--- src/rtl/spu_decode_stage.sv ---
// spu_decode_stage: registered SPU decode stage with RAW scoreboard and replicated immediates
// Ports: clk/reset (async active-low); in_* upstream valid/ready instruction with pc8, fmt, imm sign, writes_rt;
//        out_* downstream valid/ready decoded fields (rt/ra/rb/rc, imm, pc8, fmt, writes_rt, illegal);
//        wb_en/wb_reg retire a destination; flush drops the held entry; stall_cnt counts hazard cycles (saturating).
// Option: define SPU_DECODE_WB_BYPASS_EN to let a same-cycle writeback release the hazard immediately.
module spu_decode_stage #(
  parameter int DATA_W      = 128,
  parameter int WORD_W      = 32,
  parameter int REG_CNT     = 128,
  parameter int STALL_CNT_W = 16,
  localparam int AW         = $clog2(REG_CNT)
) (
  input  logic                   clk,
  input  logic                   reset,
  input  logic                   in_valid,
  output logic                   in_ready,
  input  logic [31:0]            in_instr,
  input  logic [31:0]            in_pc8,
  input  logic [2:0]             in_fmt,
  input  logic                   in_imm_sign,
  input  logic                   in_writes_rt,
  output logic                   out_valid,
  input  logic                   out_ready,
  output logic [31:0]            out_pc8,
  output logic [2:0]             out_fmt,
  output logic [AW-1:0]          out_rt,
  output logic [AW-1:0]          out_ra,
  output logic [AW-1:0]          out_rb,
  output logic [AW-1:0]          out_rc,
  output logic [DATA_W-1:0]      out_imm,
  output logic                   out_writes_rt,
  output logic                   out_illegal,
  input  logic                   wb_en,
  input  logic [AW-1:0]          wb_reg,
  input  logic                   flush,
  output logic [STALL_CNT_W-1:0] stall_cnt
);
  logic                   held_q, held_d, sign_q, sign_d, wrt_q, wrt_d;
  logic [31:0]            instr_q, instr_d, pc8_q, pc8_d;
  logic [2:0]             fmt_q, fmt_d;
  logic [REG_CNT-1:0]     busy_q, busy_d, eff_busy, wb_mask, set_mask;
  logic [STALL_CNT_W-1:0] stall_q, stall_d;
  logic [WORD_W-1:0]      word;
  logic                   rrr, use_a, use_b, use_c, hazard, cap, issue;
  always_comb begin
    rrr           = fmt_q == 3'd1;
    use_a         = fmt_q <= 3'd3;
    use_b         = fmt_q <= 3'd1;
    use_c         = rrr;
    out_illegal   = fmt_q[2] & fmt_q[1];
    out_writes_rt = wrt_q & ~out_illegal;
    out_pc8       = pc8_q;
    out_fmt       = fmt_q;
    out_rt        = AW'(rrr ? instr_q[27:21] : instr_q[6:0]);
    out_ra        = AW'(instr_q[13:7]);
    out_rb        = AW'(instr_q[20:14]);
    out_rc        = rrr ? AW'(instr_q[6:0]) : '0;
    word = fmt_q == 3'd2 ? {{(WORD_W-7){sign_q & instr_q[20]}}, instr_q[20:14]} :
           fmt_q == 3'd3 ? {{(WORD_W-10){sign_q & instr_q[23]}}, instr_q[23:14]} :
           fmt_q == 3'd4 ? {{(WORD_W-16){sign_q & instr_q[22]}}, instr_q[22:7]} :
           fmt_q == 3'd5 ? {{(WORD_W-18){sign_q & instr_q[24]}}, instr_q[24:7]} : '0;
    out_imm  = {(DATA_W/WORD_W){word}};
    wb_mask  = {{(REG_CNT-1){1'b0}}, wb_en} << wb_reg;
`ifdef SPU_DECODE_WB_BYPASS_EN
    eff_busy = busy_q & ~wb_mask;
`else
    eff_busy = busy_q;
`endif
    hazard    = held_q & ((use_a & eff_busy[out_ra]) | (use_b & eff_busy[out_rb]) | (use_c & eff_busy[out_rc]));
    out_valid = held_q & ~hazard & ~flush;
    in_ready  = reset & ~flush & (~held_q | (out_valid & out_ready));
    cap       = in_valid & in_ready;
    issue     = out_valid & out_ready;
    set_mask  = {{(REG_CNT-1){1'b0}}, issue & out_writes_rt} << out_rt;
    busy_d    = (busy_q & ~wb_mask) | set_mask;
    held_d    = ~flush & (cap | (held_q & ~issue));
    instr_d   = cap ? in_instr : instr_q;
    pc8_d     = cap ? in_pc8 : pc8_q;
    fmt_d     = cap ? in_fmt : fmt_q;
    sign_d    = cap ? in_imm_sign : sign_q;
    wrt_d     = cap ? in_writes_rt : wrt_q;
    stall_d   = hazard & ~&stall_q ? stall_q + STALL_CNT_W'(1) : stall_q;
    stall_cnt = stall_q;
  end
  always_ff @(posedge clk or negedge reset)
    if (!reset) begin
      held_q  <= 1'b0;
      instr_q <= '0;
      pc8_q   <= '0;
      fmt_q   <= '0;
      sign_q  <= 1'b0;
      wrt_q   <= 1'b0;
      busy_q  <= '0;
      stall_q <= '0;
    end else begin
      held_q  <= held_d;
      instr_q <= instr_d;
      pc8_q   <= pc8_d;
      fmt_q   <= fmt_d;
      sign_q  <= sign_d;
      wrt_q   <= wrt_d;
      busy_q  <= busy_d;
      stall_q <= stall_d;
    end
endmodule
--- config.mk ---
export PLATFORM = ihp-sg13g2
export DESIGN_NAME = spu_decode_stage
export DESIGN_NICKNAME = d
export VERILOG_FILES = /design/src/rtl/spu_decode_stage.sv
export SDC_FILE = /design/constraint.sdc
export NUM_CORES = 1
export LEC_CHECK = 0
export ABC_CLOCK_PERIOD_IN_PS = 2450
export BUFFER_PORTS_ARGS = -buffer_cell sg13g2_buf_2
export CAP_MARGIN = 25
export CELL_PAD_IN_SITES_DETAIL_PLACEMENT = 0
export CELL_PAD_IN_SITES_GLOBAL_PLACEMENT = 1
export CORE_AREA = 24 24 277 280
export CTS_CLUSTER_SIZE = 8
export DETAILED_ROUTE_END_ITERATION = 10
export DIE_AREA = 0 0 301 304
export PLACE_DENSITY_LB_ADDON = 0.2
export SETUP_SLACK_MARGIN = 0.1
export SYNTH_ARGS = -nofsm -noshare
export SYNTH_HDL_FRONTEND = slang
export SYNTH_SLANG_ARGS = --single-unit
--- constraint.sdc ---
create_clock -name clk -period 2.45 [get_ports clk]
set_input_delay 0.49 -clock clk [delete_from_list [all_inputs] [get_ports clk]]
set_output_delay 0.49 -clock clk [all_outputs]
set_load 0.02 [all_outputs]
==> impl_metrics.py, run 1 <==
metrics = {
    "worst_hold_path": {
        "hold_end": "stall_cnt[8]",
        "hold_class": "reg -> reg",
        "whs_path_depth": 1,
        "hp-start": "stall_cnt[8]",
    },
    "detailed_routing": {
        "via_per_inst": 6.84,
        "drt-initial-drc-count": 1094,
        "post_drt_wl_per_cell_um": 42.5,
        "firstDrtPassIters": 5,
        "ant_nets": 0,
        "drc": 0,
        "vias": 14600,
        "wirelength_um": 90600,
    },
    "timing": {
        "setup_violations": 163,
        "hold_ws_ps": 288,
        "skew_ps": 18.3,
        "drv_fanout": 0,
        "finalWorstSetupSlack_ps": -403,
        "grt_setup_unrepaired": "yes",
        "finalHoldViolCount": 0,
        "slew_violations": 0,
        "period_needed_ps": 2850,
        "slew_headroom_pct": 77.8,
        "period_share_pct": 116,
        "tightestPinTransition_ps": 558,
        "fmaxAchievable_mhz": 351,
    },
    "worst_setup_path": {
        "cpPeakStageDelay_ps": 280,
        "crit_path_end_kind": "output pin",
        "crit_start": "instr_q[10]",
        "critPathSlowestCell": "dfrbpq_1",
        "crit_fanout": 7,
        "crit_type": "reg -> out",
        "reg2reg_to": "out_pc8[30]",
        "rrSetupSlack_ps": -180,
        "worst_setup_path_start_kind": "flip-flop",
        "cp_cell_sequence": "buf_4 > mux4_1 > or2_1 > a221oi_1 > nor4_2 > a221oi_1 > and4_1 > nand3_1 > buf_8 > o21ai_1 > and3_1 > buf_8",
        "crit_required_ps": 1960,
        "regToRegStartpoint": "instr_q[10]",
        "worst_r2r_path_depth": 16,
        "arrival_ps": 2360,
    },
    "cts": {
        "clk_pin_slew_ps": 30,
        "clockRootBuffer": "buf_8",
        "cts_tree": "built",
        "htree_levels": 2,
        "numCtsBuffers": 32,
        "clock-sinks": 210,
        "cts_buffer_depth": 3,
        "clock_latency_ps": 320,
    },
    "final_layout": {
        "fin_cells": 2133,
        "final_util_pct": 53.7,
        "fin_nets": 2215,
        "drive_gt1_share_pct": 24.6,
        "area_growth_pct": 36.0,
        "diodes": 0,
    },
    "synthesis": {
        "synth.most_common_cell": "o21ai_1",
        "synthCells": 1604,
        "muxShareOfSynthArea_pct": 16.0,
        "synth_top_area_share_pct": 40.7,
        "yosys.area.top_type": "dfrbpq_1",
        "synthFlopType": "dfrbpq_1",
        "ys_warn_count": 1,
        "synth-seq-cells": 210,
        "synth_nets": 1686,
        "synth_xor_xnor_area_share_pct": 0.746,
        "netlist_top_cells_count": "o21ai_1, dfrbpq_1, buf_1",
        "synth.area.top_cells": "dfrbpq_1, o21ai_1, mux2_1, mux4_1, buf_1",
        "synth_compound_area_share_pct": 14.9,
        "seq_area_frac_synth_pct": 40.7,
        "synth_area_um2": 25300,
        "synth-simple-area-share_pct": 17.5,
        "synth.distinct_cells": 35,
        "synth_comb_area_leader": "simple AND/OR/NAND/NOR gates",
        "syn_avg_cell_area_um2": 15.8,
    },
    "power": {
        "p_clk_share_pct": 16.3,
        "p_switching_w": 0.00611,
        "leakage_nw": 2170,
        "ir_drop_v": 0.00632,
        "power_frac_seq_pct": 31.9,
        "intPower_w": 0.0119,
        "swShare_pct": 33.9,
        "combPwrFrac_pct": 51.8,
        "p_per_area_nw_per_um2": 525,
    },
    "global_route": {
        "grt_pass1_vias": 14400,
        "grt_overflow": 0,
        "grtUsageTotal_pct": 11.8,
        "grt_pass1_wl_um": 121000,
        "antenna_found_initial": 0,
        "grt_max_degree": 9,
    },
    "placement": {
        "placed_cells": 2021,
        "io_buffers": 288,
        "place_ws_ps": -207,
        "hpwl_um": 68800,
        "finalWeightedCongestion": 0.606,
    },
    "outcome": {
        "violations": "negative setup slack",
        "status": "complete, but fails checks",
    },
    "floorplanning": {
        "num_rows": 67,
        "ioPinCount": 293,
        "die_x_um": 301,
        "taps": 0,
        "core_um2": 64100,
        "die_y_um": 304,
        "dieArea_um2": 91500,
        "initial_core_util_pct": 39.5,
    },
    "run": {
        "max-cap-violations": 0,
    },
}
power by group through the flow:
stage	Combinational, W	Clock [W]	Sequential, W
floorplan	0.00455	0	0.00573
global placement	0.00722	0	0.00576
detailed placement	0.00722	0	0.00577
CTS	0.00834	0.00293	0.00574
global route	0.00978	0.00305	0.00580
finish	0.00936	0.00294	0.00575
critical path: cells and delay by family (launching register included):
kind                   cells  cell delay, ps
flip-flops                 1             280
AO/OA/AOI/OAI              3             430
buffers and inverters      3             420
multiplexers               1             190
AND/OR/NAND/NOR            5             700
worst max-delay path by stage:
stage / end / slack (ps)
after global placement: out_pc8[13] / -230
after CTS: in_ready / -380
final: in_ready / -400
after detailed placement: out_pc8[17] / -210
after floorplan: out_valid / 110
after global routing: in_ready / -560
repair_timing:
| item | in CTS | in global routing |
|---|---|---|
| hold buffers | 0 | 0 |
| gates cloned | 0 | 0 |
| pin swaps | 15 | 16 |
| setup buffers | 43 | 35 |
| setup endpoints to repair | 239 | 291 |
| gates resized for setup | 153 | 109 |
cell usage in the layout (no fill, tap or decap), types with 38 or more instances in the layout:
master    instances
o21ai_1         312
buf_1           308
buf_2           286
dfrbpq_1        206
nand2_1         175
mux2_1          114
buf_8            90
buf_16           90
nor2_1           66
nand3_1          57
mux4_1           52
nand2b_1         38
routing by layer:
metal	wire length [um]	track usage (%)
Metal2	41800	26.3
Metal4	5200	0.652
Metal3	43400	20.9
Metal5	156	0
cell families (layout without fill, tap and decap cells):
family	Yosys count	in the layout
buffers and inverters	310	839
AO/OA/AOI/OAI	394	394
XOR/XNOR	13	13
flip-flops	210	210
AND/OR/NAND/NOR	511	511
multiplexers	166	166
stage by stage:
stage	total power, W	TNS (ps)	cell area, um2
after floorplan	0.0103	0	25300
after global placement	0.0130	-21940	29400
after detailed placement	0.0130	-15570	29400
final	0.0181	-28980	34400
after CTS	0.0170	-3140	32900
after global routing	0.0186	-53910	34400
final cells by class:
class	count	area (um2)
Fill cell	3480	29700
Multi-Input combinational cell	1084	12500
Sequential cell	210	10300
Timing Repair Buffer	759	9880
Clock buffer	34	1430
Inverter	46	274
flip-flops by register name (all words and copies together) (netlist names):
| signal | flops |
|---|---|
| sign_q | 1 |
| held_q | 1 |
| busy_q | 128 |
| stall_cnt | 16 |
| out_fmt | 3 |
| out_pc8 | 32 |
| instr_q | 28 |
| wrt_q | 1 |
No activity file was read; power rests on OpenSTA's default activity.
==> run 2, diff against run 1 <==
--- a/config.mk
+++ b/config.mk
@@ -11,6 +11,7 @@
 export CELL_PAD_IN_SITES_DETAIL_PLACEMENT = 0
 export CELL_PAD_IN_SITES_GLOBAL_PLACEMENT = 1
 export CORE_AREA = 24 24 277 280
+export CTS_BUF_LIST = sg13g2_buf_8
 export CTS_CLUSTER_SIZE = 8
 export DETAILED_ROUTE_END_ITERATION = 10
 export DIE_AREA = 0 0 301 304
==> run 2 against run 1 <==
Compared with the run above:
- combinational power is 13% lower
- clock power is 35% lower
- clock-buffer cell count is 1 lower
- sequential power hardly changed
- non-clock buffer count is 36 lower
- highest routed layer unchanged
- the flow still finishes with violations (negative setup slack)
==> impl_metrics.py, run 2 (same netlist as run 1, synthesis figures left out) <==
metrics = {
    "worst_hold_path": {
        "hold_class": "reg -> reg",
        "hp-start": "stall_cnt[8]",
    },
    "timing": {
        "setup_violations": 67,
        "slew_headroom_pct": 77.9,
        "hold_ws_ps": 288,
        "finalWorstSetupSlack_ps": -319,
        "tightestPinTransition_ps": 553,
        "finalHoldViolCount": 0,
        "period_share_pct": 113,
        "slew_violations": 0,
        "drv_fanout": 0,
        "period_needed_ps": 2770,
        "grt_setup_unrepaired": "yes",
        "fmaxAchievable_mhz": 361,
        "skew_ps": 11.0,
    },
    "final_layout": {
        "regMostFlops": "busy_q",
        "fillerInstances": 3711,
        "layout_commonest_cell": "buf_2",
        "largest_register_ffs": 128,
        "final_cell_mix": "buf_2, o21ai_1, buf_1, dfrbpq_1, nand2_1",
        "diodes": 0,
        "fin_cells": 2099,
        "area_growth_pct": 26.0,
        "drive_gt1_share_pct": 24.2,
        "fin_nets": 2179,
        "final_util_pct": 49.7,
    },
    "worst_setup_path": {
        "crit_fanout": 7,
        "crit_path_end_kind": "output pin",
        "crit_type": "reg -> out",
        "arrival_ps": 2280,
        "worst_setup_path_start_kind": "flip-flop",
        "regToRegStartpoint": "instr_q[8]",
        "crit_required_ps": 1960,
        "crit_start": "instr_q[8]",
    },
    "global_route": {
        "antenna_found_initial": 0,
        "grt_pass1_wl_um": 117000,
        "grt_pass1_vias": 14200,
        "grt_overflow": 0,
        "grtUsageTotal_pct": 11.4,
        "grt_max_degree": 9,
    },
    "cts": {
        "clock_latency_ps": 290,
        "cts_tree": "built",
        "numCtsBuffers": 32,
        "clk_pin_slew_ps": 30,
        "clockRootBuffer": "buf_8",
        "ctsHoldBuffers": 0,
        "htree_levels": 2,
        "clock-sinks": 210,
        "cts_buffer_depth": 3,
    },
    "floorplanning": {
        "initial_core_util_pct": 39.5,
        "ioPinCount": 293,
        "core_um2": 64100,
        "taps": 0,
        "die_y_um": 304,
        "num_rows": 67,
        "die_x_um": 301,
        "dieArea_um2": 91500,
    },
    "power": {
        "p_per_area_nw_per_um2": 495,
        "intPower_w": 0.0102,
        "combPwrFrac_pct": 51.5,
        "swShare_pct": 35.3,
        "p_switching_w": 0.00555,
        "ir_drop_v": 0.00873,
        "leakage_nw": 2240,
        "p_clk_share_pct": 12.2,
        "power_frac_seq_pct": 36.4,
    },
    "outcome": {
        "status": "complete, but fails checks",
        "violations": "negative setup slack",
    },
    "placement": {
        "io_buffers": 288,
        "placed_cells": 2021,
        "finalWeightedCongestion": 0.606,
        "hpwl_um": 68800,
    },
    "detailed_routing": {
        "drc": 0,
        "vias": 14100,
        "firstDrtPassIters": 5,
        "ant_nets": 0,
        "via_per_inst": 6.71,
        "drt-initial-drc-count": 979,
        "wirelength_um": 84600,
        "post_drt_wl_per_cell_um": 40.3,
    },
    "run": {
        "max-cap-violations": 0,
    },
}
## run 2: final timing paths
| kind | end | slack (ps) | cells past startpoint |
|---|---|---|---|
| setup / recovery | in_ready | -320 | 15 |
| hold / removal | stall_cnt[8] | 290 | 1 |
| setup reg to reg | out_pc8[21] | -120 | 19 |
| hold reg to reg | stall_cnt[8] | 290 | 1 |
| max in group asynchronous | instr_q[6] | 990 | 5 |
| min in group asynchronous | stall_cnt[5] | 570 | 2 |
## run 2: metal layers
| layer | global-route usage, % | wire [um] |
|---|---|---|
| Metal4 | 0.661 | 4550 |
| Metal3 | 20.5 | 42100 |
| Metal5 | 0 | 101 |
| Metal2 | 24.9 | 37800 |
## run 2: critical path, cell delays in order (launching register included)
cell and delay (ps):
dfrbpq_2 230, buf_4 140, buf_2 170, buf_2 170, mux4_1 150, nand2b_1 130, o21ai_1 90, nand3_1 100
nand2_1 50, a221oi_1 60, a21oi_1 100, nand3_1 130, buf_8 120, o21ai_1 110, and3_1 140, buf_2 100
## run 2: layout make-up
| cell class | count | area [um2] | area share [%] |
|---|---|---|---|
| Sequential cell | 210 | 10300 | 32.3 |
| Inverter | 46 | 261 | 0.820 |
| Timing Repair Buffer | 723 | 7970 | 25.0 |
| Clock buffer | 33 | 778 | 2.44 |
| Multi-Input combinational cell | 1084 | 12500 | 39.3 |
| Clock inverter | 3 | 21.8 | 0.0683 |
## run 2: power by group through the flow
stage | registers, W | clock network, W | logic [W]
floorplan | 0.00573 | 0 | 0.00455
global placement | 0.00576 | 0 | 0.00722
detailed placement | 0.00577 | 0 | 0.00722
CTS | 0.00573 | 0.00191 | 0.00736
global route | 0.00579 | 0.00204 | 0.00855
finish | 0.00573 | 0.00192 | 0.00811
## run 2: what timing repair did
action / CTS / global route
resized for setup: 32 / 111
pin swaps: 7 / 12
setup endpoints to repair: 232 / 230
setup buffers: 8 / 34
## run 2: per-stage QoR
step	power (W)	worst slack [ps]	TNS [ps]	cell area, um2
5_1_grt	0.0164	-508	-17870	31900
6_report	0.0158	-319	-6620	31900
4_1_cts	0.0150	-342	-2430	30400
2_1_floorplan	0.0103	113	0	25300
3_3_place_gp	0.0130	-226	-21940	29400
3_5_place_dp	0.0130	-207	-15570	29400
==> run 3, diff against run 2 <==
--- a/config.mk
+++ b/config.mk
@@ -15,7 +15,7 @@
 export CTS_CLUSTER_SIZE = 8
 export DETAILED_ROUTE_END_ITERATION = 10
 export DIE_AREA = 0 0 301 304
-export PLACE_DENSITY_LB_ADDON = 0.2
+export PLACE_DENSITY_LB_ADDON = 0.1
 export SETUP_SLACK_MARGIN = 0.1
 export SYNTH_ARGS = -nofsm -noshare
 export SYNTH_HDL_FRONTEND = slang
==> constraint.sdc (replaced) <==
create_clock -name clk -period 2.45 [get_ports clk]
set_input_delay 0.245 -clock clk [delete_from_list [all_inputs] [get_ports clk]]
set_output_delay 0.245 -clock clk [all_outputs]
set_load 0.02 [all_outputs]
==> run 3 against run 2 <==
Compared with the run above:
- the run still ends with negative setup slack unresolved
- clock power hardly changed
- sequential share of layout area is 1.8 points higher
- clock skew is 11 ps higher
- clock-buffer cell count stayed put
- critical endpoint unchanged
- highest routed layer unchanged
==> impl_metrics.py, run 3 (same netlist as run 1, synthesis figures left out) <==
metrics = {
    "worst_setup_path": {
        "crit_path_end_kind": "output pin",
        "arrival_ps": 2350,
        "crit_fanout": 7,
        "worst_setup_path_start_kind": "flip-flop",
        "crit_type": "reg -> out",
        "crit_required_ps": 2200,
    },
    "power": {
        "p_per_area_nw_per_um2": 517,
        "intPower_w": 0.0101,
        "combPwrFrac_pct": 50.9,
        "leakage_nw": 2300,
        "swShare_pct": 35.3,
        "power_frac_seq_pct": 37.0,
        "ir_drop_v": 0.00965,
        "p_switching_w": 0.00551,
        "p_clk_share_pct": 12.1,
    },
    "timing": {
        "finalHoldViolCount": 0,
        "skew_ps": 21.9,
        "tightestPinTransition_ps": 683,
        "hold_ws_ps": 106,
        "grt_setup_unrepaired": "yes",
        "setup_violations": 66,
        "slew_violations": 0,
        "fmaxAchievable_mhz": 386,
        "slew_headroom_pct": 72.8,
        "tns_ps": -3230,
        "finalWorstSetupSlack_ps": -140,
        "period_share_pct": 106,
        "drv_fanout": 0,
        "period_needed_ps": 2590,
    },
    "floorplanning": {
        "num_rows": 67,
        "ioPinCount": 293,
        "dieArea_um2": 91500,
        "taps": 0,
        "core_um2": 64100,
        "die_x_um": 301,
        "die_y_um": 304,
        "initial_core_util_pct": 39.5,
    },
    "final_layout": {
        "area_growth_pct": 19.5,
        "largest_register_ffs": 128,
        "fin_cells": 1991,
        "final_cell_mix": "buf_2, o21ai_1, buf_1, dfrbpq_1, nand2_1",
        "regArea_um2": 10300,
        "fin_nets": 2071,
        "layout_commonest_cell": "buf_2",
        "fillerInstances": 3843,
        "diodes": 0,
        "drive_gt1_share_pct": 24.4,
        "fin_area_um2": 30200,
        "regMostFlops": "busy_q",
        "multi_input_area_um2": 12500,
    },
    "placement": {
        "place_ws_ps": -65.3,
        "place_area_um2": 28300,
        "hpwl_um": 67700,
        "finalWeightedCongestion": 0.595,
        "io_buffers": 288,
        "placed_cells": 1917,
    },
    "global_route": {
        "grt_pass1_vias": 13800,
        "grt_overflow": 0,
        "grt_max_degree": 9,
        "grt_pass1_wl_um": 115000,
        "grtUsageTotal_pct": 11.3,
        "antenna_found_initial": 0,
    },
    "detailed_routing": {
        "wl_metal4_um": 3070,
        "vias": 13600,
        "drt-initial-drc-count": 991,
        "wl_metal3_um": 41100,
        "post_drt_wl_per_cell_um": 41.6,
        "drc": 0,
        "firstDrtPassIters": 5,
        "via_per_inst": 6.83,
        "wirelength_um": 82800,
        "ant_nets": 0,
        "top_layer": "Metal5",
        "wl_metal2_um": 38600,
    },
    "worst_hold_path": {
        "hold_class": "in -> reg",
    },
    "cts": {
        "clock_latency_ps": 290,
        "cts_buffer_depth": 3,
        "clockRootBuffer": "buf_8",
        "clk_pin_slew_ps": 40,
        "cts_tree": "built",
        "numCtsBuffers": 32,
        "clock-sinks": 210,
        "htree_levels": 2,
    },
    "run": {
        "max-cap-violations": 0,
    },
    "outcome": {
        "violations": "negative setup slack",
        "status": "complete, but fails checks",
    },
}
-- run 3: changes by cell type in the layout (fill, tap and decap cells not counted), sizes merged --
cell / previous run / this run
buf: 756 / 648
-- run 3: what timing repair did --
action	CTS	global route
setup buffers	11	27
gates resized for setup	65	85
pin swaps	17	49
endpoints found under the setup margin	216	217
hold buffers	0	0
hold endpoints to repair	0	0
-- run 3: worst paths after layout --
kind / startpoint / end / slack [ps] / cells past startpoint
setup / recovery: instr_q[1] / in_ready / -140 / 15
hold / removal: flush / held_q / 110 / 2
setup reg to reg: instr_q[1] / out_pc8[31] / -100 / 19
hold reg to reg: stall_cnt[5] / stall_cnt[5] / 290 / 1
max in group asynchronous: reset / busy_q[36] / 1230 / 5
min in group asynchronous: reset / stall_cnt[3] / 200 / 1
-- run 3: final cells by class --
cell class	count	share of cell area (%)
multi-input cells	1084	41.5
flip-flops and latches	210	34.1
repair buffers	615	20.9
clock buffers	33	2.58
inverters	46	0.882
clock inverters	3	0.0720
-- run 3: stage by stage --
step / power [W] / util [%]
after floorplan: 0.0103 / -
after global placement: 0.0128 / 44.1
after detailed placement: 0.0128 / 44.1
after CTS: 0.0149 / 45.9
after global routing: 0.0163 / 47.2
final: 0.0156 / 47.2
-- run 3: critical path, stage by stage (launching register included) --
cell and delay (ps):
dfrbpq_1 190, buf_4 120, buf_8 100, mux4_1 170, o21ai_1 100, and2_1 100
nor3_1 40, a221oi_1 260, a21o_1 170, and4_1 160, nand3_1 80, buf_4 120
buf_8 80, o21ai_1 110, and3_1 170, buf_8 80
-- run 3: metal layers --
layer	vias up	track usage (%)
Metal2	6610	25.2
Metal5	-	0
Metal3	434	20.1
Metal4	11	0.333
Metal1	6546	-
-- run 3: power by group through the flow --
stage,registers (W),logic [W],clock network [W]
finish,0.00578,0.00796,0.00190
global route,0.00584,0.00840,0.00204
CTS,0.00578,0.00725,0.00190
detailed placement,0.00581,0.00695,0
global placement,0.00581,0.00695,0
floorplan,0.00573,0.00455,0
